This design was run with modified .lib files in place of the original ASAP7 PDK's. Gate delays, capacitances and power were changed (see the excerpt below), so these are not the results of the original ASAP7. The PDK's .lef, .gds and wire RC files are unchanged.

===== src/rtl/pipe_ctrl.sv =====
// Pipeline hold/flush controller: merges stall sources into a per-stage hold mask,
// forwards jump redirects, adds a post-jump flush window, a JTAG halt drain and a stall counter.
module pipe_ctrl #(
   parameter int unsigned ADDR_W       = 32,
   parameter int unsigned STAGES       = 3,
   parameter int unsigned FLUSH_CYCLES = 1,
   parameter int unsigned HALT_DRAIN   = 2,
   parameter int unsigned CNT_W        = 32
) (
   input  logic              clk,
   input  logic              rst,
   input  logic              jump_flag_i,
   input  logic [ADDR_W-1:0] jump_addr_i,
   input  logic              hold_flag_ex_i,
   input  logic              hold_flag_rib_i,
   input  logic              hold_flag_clint_i,
   input  logic              halt_req_jtag_i,
   input  logic              clr_cnt_i,
   output logic [STAGES-1:0] hold_flag_o,
   output logic              jump_flag_o,
   output logic [ADDR_W-1:0] jump_addr_o,
   output logic              halt_ack_o,
   output logic [CNT_W-1:0]  stall_cnt_o
);

   localparam int unsigned CMAX = (FLUSH_CYCLES > HALT_DRAIN) ? FLUSH_CYCLES : HALT_DRAIN;
   localparam int unsigned CW   = (CMAX > 1) ? $clog2(CMAX + 1) : 1;

   // PIPE holds every stage except the last; PC holds only the fetch address.
   localparam logic [STAGES-1:0] PIPE_MASK = {STAGES{1'b1}} >> 1;
   localparam logic [STAGES-1:0] PC_MASK   = STAGES'(1);

   typedef enum logic [1:0] {
      IDLE,
      FLUSH,
      DRAIN,
      HALTED
   } state_t;

   state_t          state, state_nx;
   logic [CW-1:0]   cnt, cnt_nx;
   logic [STAGES-1:0] hold;

   always_ff @(posedge clk) begin
      if (rst) begin
         state <= IDLE;
         cnt   <= '0;
      end else begin
         state <= state_nx;
         cnt   <= cnt_nx;
      end
   end

   always_comb begin
      state_nx = state;
      cnt_nx   = cnt;
      // A jump restarts the flush window from any state except HALTED, where it is a debugger PC write.
      if (jump_flag_i && (FLUSH_CYCLES > 0) && (state != HALTED)) begin
         state_nx = FLUSH;
         cnt_nx   = CW'(FLUSH_CYCLES);
      end else begin
         case (state)
            IDLE: begin
               if (halt_req_jtag_i) begin
                  if (HALT_DRAIN > 0) begin
                     state_nx = DRAIN;
                     cnt_nx   = CW'(HALT_DRAIN);
                  end else begin
                     state_nx = HALTED;
                  end
               end
            end
            FLUSH: begin
               if (cnt == CW'(1)) begin
                  state_nx = IDLE;
                  cnt_nx   = '0;
               end else begin
                  cnt_nx = cnt - CW'(1);
               end
            end
            DRAIN: begin
               if (!halt_req_jtag_i) begin
                  state_nx = IDLE;
                  cnt_nx   = '0;
               end else if (cnt == CW'(1)) begin
                  state_nx = HALTED;
                  cnt_nx   = '0;
               end else begin
                  cnt_nx = cnt - CW'(1);
               end
            end
            HALTED: begin
               if (!halt_req_jtag_i) begin
                  state_nx = IDLE;
               end
            end
            default: begin
               state_nx = IDLE;
               cnt_nx   = '0;
            end
         endcase
      end
   end

   always_comb begin
      hold = '0;
      if (jump_flag_i || hold_flag_ex_i || hold_flag_clint_i) begin
         hold = hold | PIPE_MASK;
      end
      if (hold_flag_rib_i) begin
         hold = hold | PC_MASK;
      end
      if ((state == FLUSH) || (state == HALTED)) begin
         hold = hold | PIPE_MASK;
      end
      if (state == DRAIN) begin
         hold = hold | PC_MASK;
      end
   end

   assign hold_flag_o = rst ? '0 : hold;
   assign jump_flag_o = rst ? 1'b0 : jump_flag_i;
   assign jump_addr_o = rst ? '0 : jump_addr_i;
   assign halt_ack_o  = !rst && (state == HALTED);

   always_ff @(posedge clk) begin
      if (rst || clr_cnt_i) begin
         stall_cnt_o <= '0;
      end else if (hold_flag_o[0] && (stall_cnt_o != '1)) begin
         stall_cnt_o <= stall_cnt_o + CNT_W'(1);
      end
   end

endmodule


===== config.mk =====
export PLATFORM = asap7
export DESIGN_NAME = pipe_ctrl
export DESIGN_NICKNAME = d
export VERILOG_FILES = /design/src/rtl/pipe_ctrl.sv
export SDC_FILE = /design/constraint.sdc
export NUM_CORES = 1
export LEC_CHECK = 0
export BUFFER_PORTS_ARGS = -buffer_cell BUFx2_ASAP7_75t_R
export CAP_MARGIN = 5
export CELL_PAD_IN_SITES_DETAIL_PLACEMENT = 1
export CELL_PAD_IN_SITES_GLOBAL_PLACEMENT = 1
export CORE_MARGIN = 1
export CORE_UTILIZATION = 30
export CORNER = WC
export DETAILED_ROUTE_END_ITERATION = 6
export PLACE_DENSITY_LB_ADDON = 0.1
export RECOVER_POWER = 100
export SLEW_MARGIN = 10
export SYNTH_ARGS = -nofsm -noshare
export SYNTH_HDL_FRONTEND = slang
export SYNTH_SLANG_ARGS = --single-unit
export TNS_END_PERCENT = 1
export WC_NLDM_LIB_FILES = /design/modified/asap7sc7p5t_AO_RVT_SS_nldm_211120.lib /design/modified/asap7sc7p5t_INVBUF_RVT_SS_nldm_220122.lib /design/modified/asap7sc7p5t_OA_RVT_SS_nldm_211120.lib /design/modified/asap7sc7p5t_SIMPLE_RVT_SS_nldm_211120.lib /design/modified/asap7sc7p5t_SEQ_RVT_SS_nldm_220123.lib

===== constraint.sdc =====
# times in ps, capacitances in fF
create_clock -name clk -period 1120 [get_ports clk]
set_input_delay 56 -clock clk [delete_from_list [all_inputs] [get_ports clk]]
set_output_delay 56 -clock clk [all_outputs]
set_load 3 [all_outputs]

===== asap7_excerpts/config.mk =====
# Excerpt of asap7/config.mk
# The design's config.mk overrides what is set with ?=.
export DONT_USE_CELLS          = *x1p*_ASAP7* *xp*_ASAP7*
export DONT_USE_CELLS          += SDF* ICG*
export MIN_ROUTING_LAYER       ?= M2
export MIN_CLK_ROUTING_LAYER   ?= M4
export MAX_ROUTING_LAYER       ?= M7

===== asap7_excerpts/tech.lef =====
# Excerpt of asap7/lef/asap7_tech_1x_201209.lef
LAYER M1
  TYPE ROUTING ;
  DIRECTION VERTICAL ;
  PITCH 0.036 ;
  WIDTH 0.018 ;
END M1
LAYER M2
  TYPE ROUTING ;
  DIRECTION HORIZONTAL ;
  WIDTH 0.018 ;
  PITCH 0.045 0.036 ;
END M2
LAYER M3
  TYPE ROUTING ;
  DIRECTION VERTICAL ;
  PITCH 0.036 ;
  WIDTH 0.018 ;
END M3
LAYER M4
  TYPE ROUTING ;
  DIRECTION HORIZONTAL ;
  PITCH 0.048 ;
  WIDTH 0.024 ;
END M4
LAYER M5
  TYPE ROUTING ;
  DIRECTION VERTICAL ;
  PITCH 0.048 ;
  WIDTH 0.024 ;
END M5
LAYER M6
  TYPE ROUTING ;
  DIRECTION HORIZONTAL ;
  PITCH 0.064 ;
  WIDTH 0.032 ;
END M6
LAYER M7
  TYPE ROUTING ;
  DIRECTION VERTICAL ;
  PITCH 0.064 ;
  WIDTH 0.032 ;
  TYPE ROUTING ;
  DIRECTION VERTICAL ;
END M7
# Excerpt of asap7/lef/asap7sc7p5t_28_R_1x_220121a.lef
SITE asap7sc7p5t
  CLASS CORE ;
  SIZE 0.054 BY 0.270 ;
END asap7sc7p5t

===== asap7_excerpts/setRC.tcl =====
# Excerpt of asap7/setRC.tcl
# Resistance in kohm and capacitance in fF, per um of wire. Final timing uses extracted values instead.
set_layer_rc -layer M2 -resistance 4.62311E-02 -capacitance 1.84542E-01
set_layer_rc -layer M3 -resistance 3.63251E-02 -capacitance 1.53955E-01
set_layer_rc -layer M4 -resistance 2.03083E-02 -capacitance 1.89434E-01
set_layer_rc -layer M5 -resistance 1.93005E-02 -capacitance 1.71593E-01
set_layer_rc -layer M6 -resistance 1.18619E-02 -capacitance 1.76146E-01
set_layer_rc -layer M7 -resistance 1.25311E-02 -capacitance 1.47030E-01
set_wire_rc -signal -resistance 3.23151E-02 -capacitance 1.73323E-01
set_wire_rc -clock -resistance 5.13971E-02 -capacitance 1.44549E-01

===== asap7_excerpts/modified/cells.lib =====
/* modified .lib: these are not the original PDK's values */
/* Excerpt of the modified library that the flow read. Cells: for some kinds of gate, the type with
   the most instances after synthesis (run 1). Some cells of the worst setup path after layout (run
   1) are included. Delay tables are given for some arcs of that path, cut to the rows and columns
   near its slews and loads. Of an arc's conditions, only those that set its delay on the path are
   kept. Further tables are examples, with their first few index points only. All files have the
   units and conditions of the first. Everything else is left out. */
/* /design/modified/asap7sc7p5t_AO_RVT_SS_nldm_211120.lib (modified) */
library (asap7sc7p5t_AO_RVT_SS_nldm_211120) {
  delay_model : table_lookup;
  capacitive_load_unit (1,ff);
  leakage_power_unit : "1pW";
  time_unit : "1ps";
  voltage_unit : "1V";
  nom_voltage : 0.63;
  lu_table_template (delay_template_7x7_x1) {
    variable_1 : input_net_transition;
    variable_2 : total_output_net_capacitance;
  }
  power_lut_template (power_template_7x7_x1) {
    variable_1 : input_transition_time;
    variable_2 : total_output_net_capacitance;
  }
  cell (AO21x1_ASAP7_75t_R) {
    area : 0.08748;
    pin (Y) {
      direction : output;
      function : "(A1 * A2) + (B)";
      max_capacitance : 46.08;
      timing () {
        related_pin : "A1";
        timing_sense : positive_unate;
        timing_type : combinational;
        cell_fall (delay_template_7x7_x1) {
          index_1 ("80, 160");
          index_2 ("0.72, 1.44, 2.88");
          values ( \
            "74.6727, 82.0992, 94.5739", \
            "92.7905, 100.69, 113.6" \
          );
        }
      }
    }
    pin (A1) {
      direction : input;
      capacitance : 0.421895;
    }
    pin (A2) {
      direction : input;
      capacitance : 0.433167;
    }
    pin (B) {
      direction : input;
      capacitance : 0.433896;
    }
  }
  cell (AOI21x1_ASAP7_75t_R) {
    area : 0.11664;
    leakage_power () {
      value : 1627.89;
    }
    pin (Y) {
      direction : output;
      function : "(!A1 * !B) + (!A2 * !B)";
      max_capacitance : 23.04;
      timing () {
        related_pin : "B";
        timing_sense : negative_unate;
        timing_type : combinational;
        when : "(A1 * !A2)";
        cell_rise (delay_template_7x7_x1) {
          index_1 ("20, 40, 80");
          index_2 ("0.36, 0.72");
          values ( \
            "26.1116, 29.8032", \
            "32.7579, 37.6302", \
            "40.9818, 47.5847" \
          );
        }
      }
      internal_power () {
        related_pin : "B";
        when : "(!A1 * !A2)";
        rise_power (power_template_7x7_x1) {
          index_1 ("5, 10");
          index_2 ("0.36, 0.72");
          values ( \
            "0.22473, 0.227482", \
            "0.220857, 0.222317" \
          );
        }
      }
    }
    pin (A1) {
      direction : input;
      capacitance : 0.844149;
    }
    pin (A2) {
      direction : input;
      capacitance : 0.725989;
    }
    pin (B) {
      direction : input;
      capacitance : 0.874407;
    }
  }
}
/* /design/modified/asap7sc7p5t_INVBUF_RVT_SS_nldm_220122.lib (modified) */
library (asap7sc7p5t_INVBUF_RVT_SS_nldm_211120) {
  lu_table_template (delay_template_7x7_x1) {
    variable_1 : input_net_transition;
    variable_2 : total_output_net_capacitance;
  }
  cell (BUFx2_ASAP7_75t_R) {
    area : 0.0729;
    leakage_power () {
      value : 1414.43;
    }
    pin (Y) {
      direction : output;
      function : "A";
      max_capacitance : 92.16;
      timing () {
        related_pin : "A";
        timing_sense : positive_unate;
        timing_type : combinational;
        cell_rise (delay_template_7x7_x1) {
          index_1 ("5, 10, 20");
          index_2 ("1.44, 2.88");
          values ( \
            "42.9565, 52.2804", \
            "46.2954, 55.6611", \
            "52.6187, 61.8999" \
          );
        }
      }
    }
    pin (A) {
      direction : input;
      capacitance : 0.471045;
    }
  }
  cell (INVx1_ASAP7_75t_R) {
    area : 0.04374;
    leakage_power () {
      value : 700.086;
    }
    pin (Y) {
      direction : output;
      function : "!A";
      max_capacitance : 46.08;
      timing () {
        related_pin : "A";
        timing_sense : negative_unate;
        timing_type : combinational;
        cell_rise (delay_template_7x7_x1) {
          index_1 ("5, 10");
          index_2 ("0.72, 1.44, 2.88");
          values ( \
            "10.0354, 14.7695, 24.1175", \
            "11.8226, 16.5894, 25.948" \
          );
        }
      }
    }
    pin (A) {
      direction : input;
      capacitance : 0.457225;
    }
  }
}
/* /design/modified/asap7sc7p5t_OA_RVT_SS_nldm_211120.lib (modified) */
library (asap7sc7p5t_OA_RVT_SS_nldm_211120) {
  lu_table_template (delay_template_7x7_x1) {
    variable_1 : input_net_transition;
    variable_2 : total_output_net_capacitance;
  }
  cell (OA211x2_ASAP7_75t_R) {
    area : 0.11664;
    leakage_power () {
      value : 1728.43;
    }
    pin (Y) {
      direction : output;
      function : "(A1 * B * C) + (A2 * B * C)";
      max_capacitance : 92.16;
      timing () {
        related_pin : "A1";
        timing_sense : positive_unate;
        timing_type : combinational;
        cell_fall (delay_template_7x7_x1) {
          index_1 ("80, 160, 320");
          index_2 ("11.52, 23.04");
          values ( \
            "134.126, 174.022", \
            "155.033, 195.615", \
            "185.568, 226.917" \
          );
        }
      }
    }
    pin (A1) {
      direction : input;
      capacitance : 0.402741;
    }
    pin (A2) {
      direction : input;
      capacitance : 0.428449;
    }
    pin (B) {
      direction : input;
      capacitance : 0.324798;
    }
    pin (C) {
      direction : input;
      capacitance : 0.333889;
    }
  }
}
/* /design/modified/asap7sc7p5t_SIMPLE_RVT_SS_nldm_211120.lib (modified) */
library (asap7sc7p5t_SIMPLE_RVT_SS_nldm_211120) {
  lu_table_template (delay_template_7x7_x1) {
    variable_1 : input_net_transition;
    variable_2 : total_output_net_capacitance;
  }
  power_lut_template (power_template_7x7_x1) {
    variable_1 : input_transition_time;
    variable_2 : total_output_net_capacitance;
  }
  cell (AND2x2_ASAP7_75t_R) {
    area : 0.08748;
    leakage_power () {
      value : 2281.04;
    }
    pin (Y) {
      direction : output;
      function : "(A * B)";
      max_capacitance : 92.16;
      timing () {
        related_pin : "A";
        timing_sense : positive_unate;
        timing_type : combinational;
        cell_rise (delay_template_7x7_x1) {
          index_1 ("5, 10");
          index_2 ("1.44, 2.88");
          values ( \
            "32.5813, 39.1143", \
            "34.2232, 40.7529" \
          );
        }
      }
      internal_power () {
        related_pin : "B";
        rise_power (power_template_7x7_x1) {
          index_1 ("5, 10");
          index_2 ("1.44, 2.88, 5.76");
          values ( \
            "0.181891, 0.189816, 0.196855", \
            "0.179667, 0.187067, 0.194298" \
          );
        }
      }
    }
    pin (A) {
      direction : input;
      capacitance : 0.317722;
    }
    pin (B) {
      direction : input;
      capacitance : 0.348175;
    }
  }
  cell (NAND2x1_ASAP7_75t_R) {
    area : 0.08748;
    leakage_power () {
      value : 1315.67;
    }
    pin (Y) {
      direction : output;
      function : "(!A) + (!B)";
      max_capacitance : 46.08;
      timing () {
        related_pin : "A";
        timing_sense : negative_unate;
        timing_type : combinational;
        cell_rise (delay_template_7x7_x1) {
          index_1 ("5, 10");
          index_2 ("0.72, 1.44, 2.88");
          values ( \
            "15.5491, 20.4795, 30.1325", \
            "17.257, 22.2298, 31.9229" \
          );
        }
      }
    }
    pin (A) {
      direction : input;
      capacitance : 0.804662;
    }
    pin (B) {
      direction : input;
      capacitance : 0.804266;
    }
  }
  cell (NOR2x1_ASAP7_75t_R) {
    area : 0.08748;
    leakage_power () {
      value : 1474.26;
    }
    pin (Y) {
      direction : output;
      function : "(!A * !B)";
      max_capacitance : 46.08;
      timing () {
        related_pin : "A";
        timing_sense : negative_unate;
        timing_type : combinational;
        cell_rise (delay_template_7x7_x1) {
          index_1 ("5, 10, 20");
          index_2 ("0.72, 1.44, 2.88");
          values ( \
            "14.7814, 19.7105, 29.4611", \
            "16.5114, 21.4771, 31.2678", \
            "19.5063, 24.5091, 34.3594" \
          );
        }
      }
    }
    pin (A) {
      direction : input;
      capacitance : 0.723958;
    }
    pin (B) {
      direction : input;
      capacitance : 0.735854;
    }
  }
  cell (OR3x1_ASAP7_75t_R) {
    area : 0.08748;
    leakage_power () {
      value : 1153.67;
    }
    pin (Y) {
      direction : output;
      function : "(A) + (B) + (C)";
      max_capacitance : 46.08;
      timing () {
        related_pin : "A";
        timing_sense : positive_unate;
        timing_type : combinational;
        cell_fall (delay_template_7x7_x1) {
          index_1 ("20, 40");
          index_2 ("2.88, 5.76, 11.52");
          values ( \
            "66.4378, 84.276, 117.186", \
            "72.7797, 90.6139, 123.548" \
          );
        }
      }
    }
    pin (A) {
      direction : input;
      capacitance : 0.417376;
    }
    pin (B) {
      direction : input;
      capacitance : 0.388286;
    }
    pin (C) {
      direction : input;
      capacitance : 0.388682;
    }
  }
  cell (OR5x1_ASAP7_75t_R) {
    area : 0.11664;
    pin (Y) {
      direction : output;
      function : "(A) + (B) + (C) + (D) + (E)";
      max_capacitance : 46.08;
      timing () {
        related_pin : "A";
        timing_sense : positive_unate;
        timing_type : combinational;
        cell_fall (delay_template_7x7_x1) {
          index_1 ("80, 160");
          index_2 ("0.72, 1.44");
          values ( \
            "85.9565, 94.1066", \
            "102.176, 110.413" \
          );
        }
      }
    }
    pin (A) {
      direction : input;
      capacitance : 0.367124;
    }
    pin (B) {
      direction : input;
      capacitance : 0.330402;
    }
    pin (C) {
      direction : input;
      capacitance : 0.329227;
    }
    pin (D) {
      direction : input;
      capacitance : 0.3302;
    }
    pin (E) {
      direction : input;
      capacitance : 0.358469;
    }
  }
  cell (TIELOx1_ASAP7_75t_R) {
    area : 0.04374;
    leakage_power () {
      value : 1.93058;
    }
    pin (L) {
      direction : output;
      function : "0";
    }
  }
  cell (XNOR2x1_ASAP7_75t_R) {
    area : 0.17496;
    leakage_power () {
      value : 4952.21;
    }
    pin (Y) {
      direction : output;
      function : "(A * B) + (!A * !B)";
      max_capacitance : 46.08;
      timing () {
        related_pin : "A";
        timing_sense : positive_unate;
        timing_type : combinational;
        when : "B";
        cell_rise (delay_template_7x7_x1) {
          index_1 ("5, 10");
          index_2 ("0.72, 1.44");
          values ( \
            "44.9677, 50.3859", \
            "47.2535, 52.5459" \
          );
        }
      }
    }
    pin (A) {
      direction : input;
      capacitance : 1.25379;
    }
    pin (B) {
      direction : input;
      capacitance : 1.26173;
    }
  }
}
/* /design/modified/asap7sc7p5t_SEQ_RVT_SS_nldm_220123.lib (modified) */
library (asap7sc7p5t_SEQ_RVT_SS_nldm_220123) {
  lu_table_template (delay_template_7x7) {
    variable_1 : input_net_transition;
    variable_2 : total_output_net_capacitance;
  }
  power_lut_template (passive_power_template_7x1) {
    variable_1 : input_transition_time;
  }
  cell (DFFHQNx1_ASAP7_75t_R) {
    area : 0.2916;
    leakage_power () {
      value : 3242.69;
    }
    pin (QN) {
      direction : output;
      function : "IQN";
      max_capacitance : 46.08;
      timing () {
        related_pin : "CLK";
        timing_sense : non_unate;
        timing_type : rising_edge;
        cell_fall (delay_template_7x7) {
          index_1 ("40, 80");
          index_2 ("1.44, 2.88, 5.76");
          values ( \
            "110.988, 127.213, 150.842", \
            "124.17, 140.388, 164.015" \
          );
        }
      }
    }
    pin (CLK) {
      direction : input;
      capacitance : 0.361777;
      internal_power () {
        when : "(!D * !QN)";
        fall_power (passive_power_template_7x1) {
          index_1 ("5, 10");
          values ( \
            "0.518997, 0.516579" \
          );
        }
      }
    }
    pin (D) {
      direction : input;
      capacitance : 0.425028;
    }
    ff (IQN,IQNN) {
      clocked_on : "CLK";
      next_state : "!D";
    }
  }
}

# results with the modified .lib
After elaboration in Yosys (flattened, before gate mapping):

Index checks and enable logic that the tools add are counted.

* register bits: 36
* latch bits: 0
* memory bits (writable): 0
* ROM bits: 0
* input port bits: 40
* output and inout port bits: 69
* logic and storage cells: 55
* memories: 0

* add/subtract/negate cells: 2
* multiply operators: 0
* divide/modulo/power cells: 0
* magnitude comparators: 0
* eq/ne operators: 14
* shifts and indexed selects: 0
* mux-type cells: 18
* bitwise gates (word level): 0
* reduce and logical (&&, ||, !) cells: 16

Operators by type and width (count)
* $add 32x1->32 const B: 1
* $mux 32: 1
* $ne 32x32->1 const B: 1
* $mux 2: 10
* $ne 3x3->1 const B: 4
* $ne 2x2->1 const B: 4
* $pmux 2 s4: 1
* $reduce_and 4->1: 2
* $pmux 2 s3: 1
* $mux 1: 5
* $eq 2x1->1 const B: 2
* $eq 2x2->1 const B: 2
* $logic_or 1x1->1: 4
* $ne 4x4->1 const B: 1
* $reduce_and 2->1: 2
* $reduce_bool 4->1: 1
* $logic_and 1x1->1: 3
* $reduce_bool 3->1: 1
* $logic_not 2->1: 1
* $reduce_or 2->1: 1
* $sub 2x1->2 const B: 1
* $logic_not 1->1: 1

Longest topological paths before layout:

Gate-level depths: netlist (run 1).

* depth in word-level cells: 8
* gate-level depth with buffers: 9
* mapped depth without buffers: 6

Least setup slack after synthesis (run 1):

OpenSTA, ideal clock, no wires.

* path kind: register to register
* start: reg stall_cnt_o[12]
* end: reg stall_cnt_o[16]
* setup time: 36.8 ps
* data arrival time: 576.3 ps
* data required time: 1083.2 ps
* slack: 507.0 ps
* stages on the path, launching flop included: 8
* path buffers: 2
* clock period less this slack: 613.0 ps
* cell sequence: DFFHQNx1 -> OR5x1 -> OR3x1 -> BUFx5 -> OA211x2 -> BUFx3 -> AOI21x1 -> OA21x2

* word-level cells in the longest chain between the ends: 2
* elaborated cells between the ends (all ways): 3
* those cells by class: 1 x add/sub; 1 x eq/ne; 1 x reduce/logical

Ends and longest elaborated chain
* start, declared: line 23 `output logic [CNT_W-1:0] stall_cnt_o`
* start signal, assigned: line 130 `stall_cnt_o <= stall_cnt_o + CNT_W'(1);`
* parallel branches: the longest is 2 deep, another holds $add 32x1->32

Parallel ways; which one is timed is not known.
A chain may end at the register's enable or synchronous reset.

Worst setup path after layout (run 1):

* start: reg stall_cnt_o[12]
* end: reg stall_cnt_o[22]

Same word-level chain as after synthesis.

Cells and area after synthesis (run 1), for the excerpt's cell types:

Cells by type
* INVx1: count 42, area 1.837 um^2
* AND2x2: count 38, area 3.324 um^2
* DFFHQNx1: count 36, area 10.498 um^2
* OR3x1: count 17, area 1.487 um^2
* BUFx2: count 17, area 1.239 um^2
* AOI21x1: count 16, area 1.866 um^2
* OA211x2: count 12, area 1.400 um^2
* AO21x1: count 11, area 0.962 um^2
* NOR2x1: count 11, area 0.962 um^2
* NAND2x1: count 6, area 0.525 um^2
* OR5x1: count 5, area 0.583 um^2
* XNOR2x1: count 1, area 0.175 um^2
* TIELOx1: count 1, area 0.044 um^2
* other types (23): count 90, area 10.775 um^2
* total: count 303, area 35.677 um^2

Slew, load and delay along the final worst setup path (run 1):

With extracted wires. A load is pins plus wire; the timer also models wire resistance, so a delay can differ from the table's value at that load.

* path kind: register to register
* launch clock arrival: 146.9 ps

Arc by arc
* DFFHQNx1: pins CLK to QN, edges rise to fall, input wire delay 0.0 ps, slew at the input 52.9 ps, output load 4.89 fF, cell delay 147.8 ps
* OR5x1: pins A to Y, edges fall to fall, input wire delay 0.3 ps, slew at the input 95.5 ps, output load 0.67 fF, cell delay 88.6 ps
* OR3x1: pins A to Y, edges fall to fall, input wire delay 0.1 ps, slew at the input 30.0 ps, output load 8.17 fF, cell delay 99.7 ps
* OA211x2: pins A1 to Y, edges fall to fall, input wire delay 2.9 ps, slew at the input 111.8 ps, output load 12.37 fF, cell delay 144.6 ps
* AO21x1: pins A1 to Y, edges fall to fall, input wire delay 2.0 ps, slew at the input 110.3 ps, output load 0.98 fF, cell delay 84.3 ps
* AOI21x1: pins B to Y, edges fall to rise, input wire delay 0.1 ps, slew at the input 31.1 ps, output load 0.63 fF, cell delay 33.1 ps

* data arrival time: 750.4 ps
* data required time: 1238.6 ps
* slack: 488.2 ps

# results with the modified .lib
==> flow_summary.yaml, run 1 <==
cts:
  cts_root_buf: "BUFx4"
  cts_tree: "built"
  post_cts_resized: 0
  cts_hold_repair.buffers: 2
  clk_path_buf_depth: 2
  cts_max_level: 2
  insertion_delay_ps: 147
  postCtsSetupBuffers: 0
  clk_pin_slew_ps: 53
  cts_buffers: 5
  cts_sinks: 36
floorplan:
  die_w_um: 12.9
  die_y_um: 12.9
  start_util: 0.304
  io_pins: 109
  die_area_um2: 167
  core_um2: 117
  fp-row-count: 40
power:
  p_int_mw: 0.0553
  vdd_ir_drop_max_uv: 675
  power_leakage_nw: 501
  p_clk_frac: 0.312
  seqPwrFrac: 0.504
  switching_share: 0.203
  powerDensity_nw_per_um2: 1600
  p_switching_mw: 0.0142
  combPwrFrac: 0.184
drt:
  ant_nets: 0
  vias: 2902
  drc: 0
  wl_um: 902
  drt_iter0_markers: 43
  wire_per_inst_um: 1.92
  first_pass_iters: 2
  viasPerCell: 6.19
critical_path:
  cp_num_buf_inv: 0
  critPathCaptureType: "register"
  crit_path_start: "stall_cnt_o[12]$_SDFFE_PP0P_"
  r2r_end: "stall_cnt_o[22]$_SDFFE_PP0P_"
  cp.arrival_ps: 750
  regToRegStartpoint: "stall_cnt_o[12]$_SDFFE_PP0P_"
  start_kind: "register"
  worstPathMaxFanout: 17
  cp_top_family: "compound AO/OA/AOI/OAI gates"
  ff2ff_setup_slack_ps: 488
  slowest_stage: "DFFHQNx1"
  max_stage_delay_ps: 148
  crit_required_ps: 1239
  cp.depth: 5
  ff2ff_path_depth: 5
  crit_type: "register to register"
  path_cells: "OR5x1 -> OR3x1 -> OA211x2 -> AO21x1 -> AOI21x1"
timing:
  final_hold_viol_count: 0
  fin_crit_ps: 632
  finalSetupTns_ps: 0
  rsz0062_at_grt: "no"
  fin_crit_sh: 0.564
  fin_skew_ps: 6.85
  setup_violations: 0
  slew_headroom: 0.332
  max_freq_mhz: 1580
  drv_slew: 0
  worstMarginPinSlew_ps: 214
run_status:
  status: "complete, no violations"
grt:
  grt_max_degree: 35
  grt_pass1_wl_um: 1460
  grt_pass1_vias: 2947
  track_usage: 0.0682
  overflow: 0
synth:
  ys_ff_latch: 36
  syn_inst: 303
  synth.avg_cell_area_um2: 0.118
  synth_area_um2: 35.7
  synth_top_area_cell: "DFFHQNx1"
  synth_top_area_frac: 0.294
  ys_seq_area_frac: 0.294
  synth.area.top_cells: "DFFHQNx1 (29%), AND2x2 (9.3%), AOI21x1 (5.2%)"
  ys_types: 36
  yosys_warnings: 1
  synthesis.nets: 343
cells_and_area:
  utilization: 0.372
  drive_gt1_frac: 0.491
  design_area_um2: 43.6
  final_cell_mix: "BUFx2 (109), INVx1 (45), AND2x2 (38)"
  final_common_cell: "BUFx2"
  num-nets-final: 428
  finalNonFillerCells: 469
  area_growth_pct: 22.3
  antenna_cells: 0
place:
  place.gp.congestion: 0.565
  numPortBuffers: 107
  dpl_cell_area_um2: 42.9
  place_hpwl_um: 711
  dp.cells: 459
min_path:
  whs_path_depth: 3
  worstHoldStart: "rst"
  hold_class: "input pin to register"
  worstHoldEndpoint: "cnt[0]$_SDFFE_PP0P_"
run:
  cap_violations: 0
==> worst max path at each step <==
stage	endpoint	slack, ps
after floorplan	stall_cnt_o[16]$_SDFFE_PP0P_	507
after global placement	stall_cnt_o[29]$_SDFFE_PP0P_	502
after detailed placement	stall_cnt_o[22]$_SDFFE_PP0P_	493
after CTS	stall_cnt_o[22]$_SDFFE_PP0P_	479
after global routing	stall_cnt_o[22]$_SDFFE_PP0P_	466
final	stall_cnt_o[22]$_SDFFE_PP0P_	488
==> through the flow <==
stage	hold WS [ps]	power [mW]	setup WS, ps
final	10.4	0.0700	488
after global routing	8.99	0.0721	466
after CTS	7.51	0.0708	479
after detailed placement	114	0.0497	493
after global placement	113	0.0496	502
after floorplan	103	0.0449	507
==> cells in the mapped netlist <==
cell,instances
OR4x1,15
OA31x2,1
OR5x1,5
OR3x2,1
INVx8,1
AND3x1,15
OA21x2,10
OR4x2,2
TIELOx1,1
NAND2x1,6
AO31x2,2
AND2x2,38
AND4x1,1
BUFx5,1
NOR2x1,11
BUFx6f,8
OAI21x1,5
BUFx3,5
OR2x4,1
INVx2,2
XNOR2x1,1
OR2x2,5
AOI21x1,16
AOI211x1,3
OA211x2,12
NOR3x1,4
AND5x1,1
AO21x1,11
INVx1,42
AO32x1,2
BUFx2,17
AOI221x1,2
DFFHQNx1,36
NOR3x2,2
XOR2x2,1
OR3x1,17
==> sequential cells by signal (all words and copies together), names as in the netlist <==
name,cells
stall_cnt_o,32
cnt,2
state,2
==> power by group through the flow <==
stage	clock network, mW	logic, mW	registers (mW)
detailed placement	0	0.0129	0.0368
global route	0.0232	0.0135	0.0353
global placement	0	0.0129	0.0368
CTS	0.0225	0.0130	0.0353
finish	0.0219	0.0129	0.0353
floorplan	0	0.00838	0.0365
==> layer usage <==
layer | GRT usage | wire, um | up-vias
M3 | 0.117 | 362 | 156
M6 | 0 | 0 | 0
M4 | 0.0469 | 112 | 29
M1 | - | - | 1182
M5 | 0.0206 | 27 | 0
M2 | 0.154 | 399 | 1535
M7 | 0 | 0 | -
==> worst min-delay path: stages <==
cell and delay, ps:
BUFx2 34, BUFx2 72, NOR2x1 30
==> kinds of logic (layout without fill, tap and decap cells) <==
| group | after synthesis | in the layout | share of synthesized area |
|---|---|---|---|
| compound gates | 64 | 64 | 0.215 |
| buf+inv | 76 | 162 | 0.142 |
| xor+xnor | 2 | 2 | 0.00940 |
| flops | 36 | 36 | 0.294 |
| other cells | 1 | 1 | 0.00123 |
| simple gates | 124 | 124 | 0.338 |
==> final cells by class <==
cell class,instances,area [um2]
tie cells,1,0.0437
clock buffers,6,0.685
repair buffers,109,7.95
fillers,774,73.6
multi-input cells,190,19.9
well taps,80,2.33
flip-flops and latches,36,10.5
clock inverters,2,0.0875
inverters,45,2.08
Power figures use the tool's default switching activity.
==> inputs of run 2 (changes only) <==
--- a/config.mk
+++ b/config.mk
@@ -5,6 +5,7 @@
 export SDC_FILE = /design/constraint.sdc
 export NUM_CORES = 1
 export LEC_CHECK = 0
+export ABC_AREA = 1
 export BUFFER_PORTS_ARGS = -buffer_cell BUFx2_ASAP7_75t_R
 export CAP_MARGIN = 5
 export CELL_PAD_IN_SITES_DETAIL_PLACEMENT = 1
==> constraint.sdc (replaced) <==
# times in ps, capacitances in fF
create_clock -name clk -period 630 [get_ports clk]
set_input_delay 31.5 -clock clk [delete_from_list [all_inputs] [get_ports clk]]
set_output_delay 31.5 -clock clk [all_outputs]
set_load 3 [all_outputs]
# results with the modified .lib
==> run 2 against run 1 <==
Net effect:
- final cell count is 31% higher
- non-clock buffer count is 14 higher
- worst setup slack worse by 460 ps
- die area is 23% higher
- global-route usage hardly changed
- via count is 18% higher
- core utilization is 0.27 points higher
- area after synthesis is 27% higher
- combinational power is 110% higher
- largest cell class unchanged
- highest routed layer unchanged
==> flow_summary.yaml, run 2 <==
power:
  vdd_ir_drop_max_uv: 616
  power_leakage_nw: 604
  powerDensity_nw_per_um2: 2300
  total_power_mw: 0.129
synth:
  synth_area_um2: 45.3
  ys_ff_latch: 36
  yosysMostFrequentCell: "NOR2x1"
  syn_inst: 408
  ys_seq_area_frac: 0.232
  ys_types: 25
  synth_top_area_cell: "NOR2x1"
  synth.area.top_cells: "NOR2x1 (23%), DFFHQNx1 (23%), NAND2x1 (15%)"
  synth_ff_type: "DFFHQNx1"
  synthesis.nets: 448
  yosys-top-cells-count: "NOR2x1 (121), NAND2x1 (77), INVx1 (46), AND2x2 (37), DFFHQNx1 (36)"
  synth_top_area_frac: 0.234
  synth.avg_cell_area_um2: 0.111
  yosys_warnings: 1
  ys_async_sr_fraction: 0
drt:
  drt_iter0_markers: 40
  wl_um: 1130
  wl_m2_um: 471
  dr_wl_m3_um: 546
  dr_wl_m4_um: 67
  drc: 0
  vias: 3432
  wire_per_inst_um: 1.84
  first_pass_iters: 2
  ant_nets: 0
  viasPerCell: 5.58
timing:
  rsz0062_at_grt: "no"
  worstMarginPinSlew_ps: 256
  fin_crit_sh: 0.948
  slew_headroom: 0.200
  finalSetupTns_ps: 0
  max_freq_mhz: 1680
  setup_violations: 0
  fin_skew_ps: 6.79
  fin_crit_ps: 597
  drv_slew: 0
  final_hold_viol_count: 0
cts:
  clk_pin_slew_ps: 54
  cts_root_buf: "BUFx4"
  cts_tree: "built"
  clk_path_buf_depth: 2
  insertion_delay_ps: 151
  cts_max_level: 2
  postCtsSetupBuffers: 0
  cts_buffers: 5
  cts_sinks: 36
cells_and_area:
  multi_input_area_um2: 30.7
  antenna_cells: 0
  area_growth_pct: 23.2
  n_fill_cell: 1017
  drive_gt1_frac: 0.341
  largest_reg_flops: 32
  final_common_cell: "NOR2x1"
  final_cell_mix: "NOR2x1 (122), BUFx2 (120), NAND2x1 (78)"
  num-nets-final: 564
  design_area_um2: 55.8
  top_register: "stall_cnt_o"
  regArea_um2: 10.5
  reg_top3: "stall_cnt_o x32, cnt x2, state x2"
floorplan:
  io_pins: 109
  die_area_um2: 204
  start_util: 0.304
  fp-row-count: 45
  core_um2: 149
  die_y_um: 14.3
  die_w_um: 14.3
critical_path:
  critPathCaptureType: "output pin"
  crit_path_start: "state[1]$_SDFFE_PP0P_"
  crit_required_ps: 599
  regToRegStartpoint: "stall_cnt_o[0]$_SDFFE_PP0P_"
  start_kind: "register"
  cp.arrival_ps: 565
  crit_type: "register to output pin"
  worstPathMaxFanout: 8
place:
  dpl_cell_area_um2: 54.8
  numPortBuffers: 107
  place_hpwl_um: 957
  place.gp.congestion: 0.569
min_path:
  hold_class: "input pin to register"
  worstHoldStart: "jump_flag_i"
grt:
  grt_max_degree: 36
  overflow: 0
  grt_pass1_wl_um: 1780
  track_usage: 0.0686
  grt_pass1_vias: 3675
run_status:
  status: "complete, no violations"
run:
  cap_violations: 0
[run 2: cell types whose count changed after synthesis, sizes merged, moves of 17 or more]
cell	previous run	this run
BUF	31	14
NAND2	6	81
NOR2	11	124
NOR3	6	28
OR3	18	0
OR4	17	0
[run 2: path summary, 6_finish.rpt]
path                                   to  slack [ps]  cells past startpoint
min                 state[0]$_SDFFE_PP0P_           9                      6
max reg2reg  stall_cnt_o[12]$_SDFFE_PP0P_          39                      9
min reg2reg  stall_cnt_o[31]$_SDFFE_PP0P_         117                      1
max                        hold_flag_o[0]          33                      4
[run 2: kinds of logic after synthesis]
kind of cell,share of synthesized area
AOI/OAI and AO/OA,0.0778
xor gates and xnor gates,0.00354
buffers and inverters,0.0881
DFF,0.232
other,0.000965
and+or+nand+nor,0.598
[run 2: per-stage QoR]
stage | hold slack (ps) | setup WS (ps) | instances | util
6_report | 8.74 | 33.0 | 615 | 0.375
2_1_floorplan | 42.5 | 145 | 408 | -
5_1_grt | 5.88 | 0.470 | 615 | 0.375
3_3_place_gp | 97.1 | 72.6 | 600 | 0.368
4_1_cts | 4.84 | 10.7 | 615 | 0.376
3_5_place_dp | 97.8 | 54.6 | 600 | 0.368
[run 2: final cells by class]
class | count | share of cell area
tie cells | 1 | 0.000783
repair buffers | 123 | 0.162
well taps | 90 | 0.0470
clock buffers | 6 | 0.0123
multi-input cells | 309 | 0.549
clock inverters | 2 | 0.00157
flip-flops and latches | 36 | 0.188
inverters | 48 | 0.0384
[run 2: metal layers]
| layer | track usage | share of wire |
|---|---|---|
| M3 | 0.139 | 0.48 |
| M6 | 0 | 0 |
| M5 | 0.0233 | 0.042 |
| M2 | 0.143 | 0.42 |
| M4 | 0.0272 | 0.059 |
| M7 | 0 | 0 |
[run 2: where the power goes]
group	total, mW	switching, mW	internal (mW)
Clock	0.0396	0.0161	0.0234
Combinational	0.0269	0.0117	0.0147
Sequential	0.0621	0.000441	0.0616
[run 2: worst max-delay path: stages (launching register included)]
cell,delay [ps]
DFFHQNx1,123
NAND2x1,29
NOR2x1,27
AOI21x1,111
BUFx3,121
[run 2: repair_timing]
item | CTS | global route
hold endpoints to repair | 12 | 0
setup endpoints to repair | 0 | 1
hold buffers | 7 | 0
resized for setup | 0 | 1
==> inputs of run 3 (changes only) <==
--- a/config.mk
+++ b/config.mk
@@ -15,7 +15,7 @@
 export CORNER = WC
 export DETAILED_ROUTE_END_ITERATION = 6
 export PLACE_DENSITY_LB_ADDON = 0.1
-export RECOVER_POWER = 100
+export RECOVER_POWER = 50
 export SLEW_MARGIN = 10
 export SYNTH_ARGS = -nofsm -noshare
 export SYNTH_HDL_FRONTEND = slang
# results with the modified .lib
==> run 3 against run 2 <==
Net effect:
- critical path depth unchanged
- final cell count unchanged
- worst setup slack worse by 0.20 ps
- global-route usage unchanged
- first-iteration DRC count up 2.5%
- combinational power about the same
- largest cell class unchanged
- critical path type unchanged
- hold slack worse by 0.62 ps
- flip-flop and latch count unchanged
- die area unchanged
- clock power about the same
- critical endpoint unchanged
==> flow_summary.yaml, run 3 (same netlist as run 2, synthesis figures left out) <==
critical_path:
  max_stage_delay_ps: 123
  cp_top_family: "flip-flops"
  cp_num_buf_inv: 1
  worstPathMaxFanout: 8
  crit_required_ps: 599
  start_kind: "register"
  path_cells: "NAND2x1 -> NOR2x1 -> AOI21x1 -> BUFx3"
  cp.arrival_ps: 566
  critPathCaptureType: "output pin"
  slowest_stage: "DFFHQNx1"
  crit_type: "register to output pin"
cells_and_area:
  final_cell_mix: "NOR2x1 (121), BUFx2 (116), NAND2x1 (77)"
  design_area_um2: 56.0
  multi_input_area_um2: 30.8
  regArea_um2: 10.5
  n_fill_cell: 1014
  largest_reg_flops: 32
  num-nets-final: 564
  drive_gt1_frac: 0.345
  top_register: "stall_cnt_o"
  area_growth_pct: 23.5
  reg_top3: "stall_cnt_o x32, cnt x2, state x2"
  final_common_cell: "NOR2x1"
  antenna_cells: 0
place:
  place_hpwl_um: 957
  numPortBuffers: 107
  place.gp.congestion: 0.569
  dpl_cell_area_um2: 54.8
grt:
  grt_busiest_layer: "M2"
  grt_use_m2: 0.143
  grt_use_m3: 0.139
  track_usage: 0.0686
  grt_pass1_vias: 3675
  grt_pass1_wl_um: 1780
  use_m4: 0.0272
  grt_max_degree: 36
  overflow: 0
power:
  p_int_mw: 0.0999
  seqPwrFrac: 0.482
  switching_share: 0.221
  p_clk_frac: 0.309
  power_leakage_nw: 608
  powerDensity_nw_per_um2: 2300
  combPwrFrac: 0.209
  vdd_ir_drop_max_uv: 626
  p_switching_mw: 0.0285
cts:
  cts_root_buf: "BUFx4"
  cts_tree: "built"
  clk_path_buf_depth: 2
  cts_sinks: 36
  cts_buffers: 5
  cts_max_level: 2
  postCtsSetupBuffers: 0
  insertion_delay_ps: 152
  clk_pin_slew_ps: 54
drt:
  viasPerCell: 5.58
  drc: 0
  ant_nets: 0
  first_pass_iters: 2
  vias: 3429
  wl_um: 1140
  wire_per_inst_um: 1.85
  drt_iter0_markers: 41
timing:
  finalSetupTns_ps: 0
  fin_crit_ps: 597
  fin_crit_sh: 0.948
  drv_slew: 0
  final_hold_viol_count: 0
  worstMarginPinSlew_ps: 255
  slew_headroom: 0.202
  setup_violations: 0
  max_freq_mhz: 1670
  rsz0062_at_grt: "no"
  fin_skew_ps: 7.26
floorplan:
  die_area_um2: 204
  core_um2: 149
  start_util: 0.304
  fp-row-count: 45
  io_pins: 109
  die_y_um: 14.3
  die_w_um: 14.3
min_path:
  hold_class: "input pin to register"
run_status:
  status: "complete, no violations"
run:
  cap_violations: 0
run 3: worst reg2reg max path, stage by stage, from the launching register on:
cell and delay, ps:
DFFHQNx1 132, NOR2x2 44, NAND2x2 46, NOR2x2 35, NAND2x2 32, NOR2x2 66, BUFx3 119, NOR2x1 37
NOR2x1 27, NOR3x1 19
run 3: path summary, 6_finish.rpt:
kind                                start                      endpoint  slack [ps]  cells after the start
max reg2reg   stall_cnt_o[0]$_SDFFE_PP0P_  stall_cnt_o[12]$_SDFFE_PP0P_          46                      9
min reg2reg  stall_cnt_o[31]$_SDFFE_PP0P_  stall_cnt_o[31]$_SDFFE_PP0P_         116                      1
min                           jump_flag_i         state[0]$_SDFFE_PP0P_           8                      6
max                 state[1]$_SDFFE_PP0P_                hold_flag_o[0]          33                      4
run 3: metal layers:
metal	routed length (um)	share of wire
M2	473	0.42
M3	546	0.48
M4	67	0.059
M5	47	0.041
M6	0	0
M7	0	0
run 3: power by group through the flow:
stage	combinational (mW)	sequential (mW)	clock (mW)
after floorplan	0.0164	0.0648	0
after global placement	0.0264	0.0648	0
after detailed placement	0.0266	0.0648	0
after CTS	0.0274	0.0622	0.0410
after global routing	0.0283	0.0622	0.0429
final	0.0270	0.0621	0.0399
run 3: final cells by class:
cell class	count	share of cell area
multi-input cells	309	0.550
inverters	48	0.0383
tie cells	1	0.000781
clock buffers	6	0.0122
repair buffers	123	0.163
flip-flops and latches	36	0.187
clock inverters	2	0.00156
well taps	90	0.0469
run 3: what timing repair did:
item,in CTS,in global routing
gates resized for setup,0,1
endpoints found under the hold margin,12,0
hold buffers,7,0
endpoints found under the setup margin,0,1
run 3: metrics by stage:
stage	hold slack, ps	worst slack, ps	util	cells	total power, mW
finish	8.12	32.8	0.376	615	0.129
CTS	4.84	10.7	0.376	615	0.131
global placement	97.1	72.6	0.368	600	0.0912
global route	5.88	0.470	0.376	615	0.133
floorplan	42.5	145	-	408	0.0812
detailed placement	97.8	54.6	0.368	600	0.0914
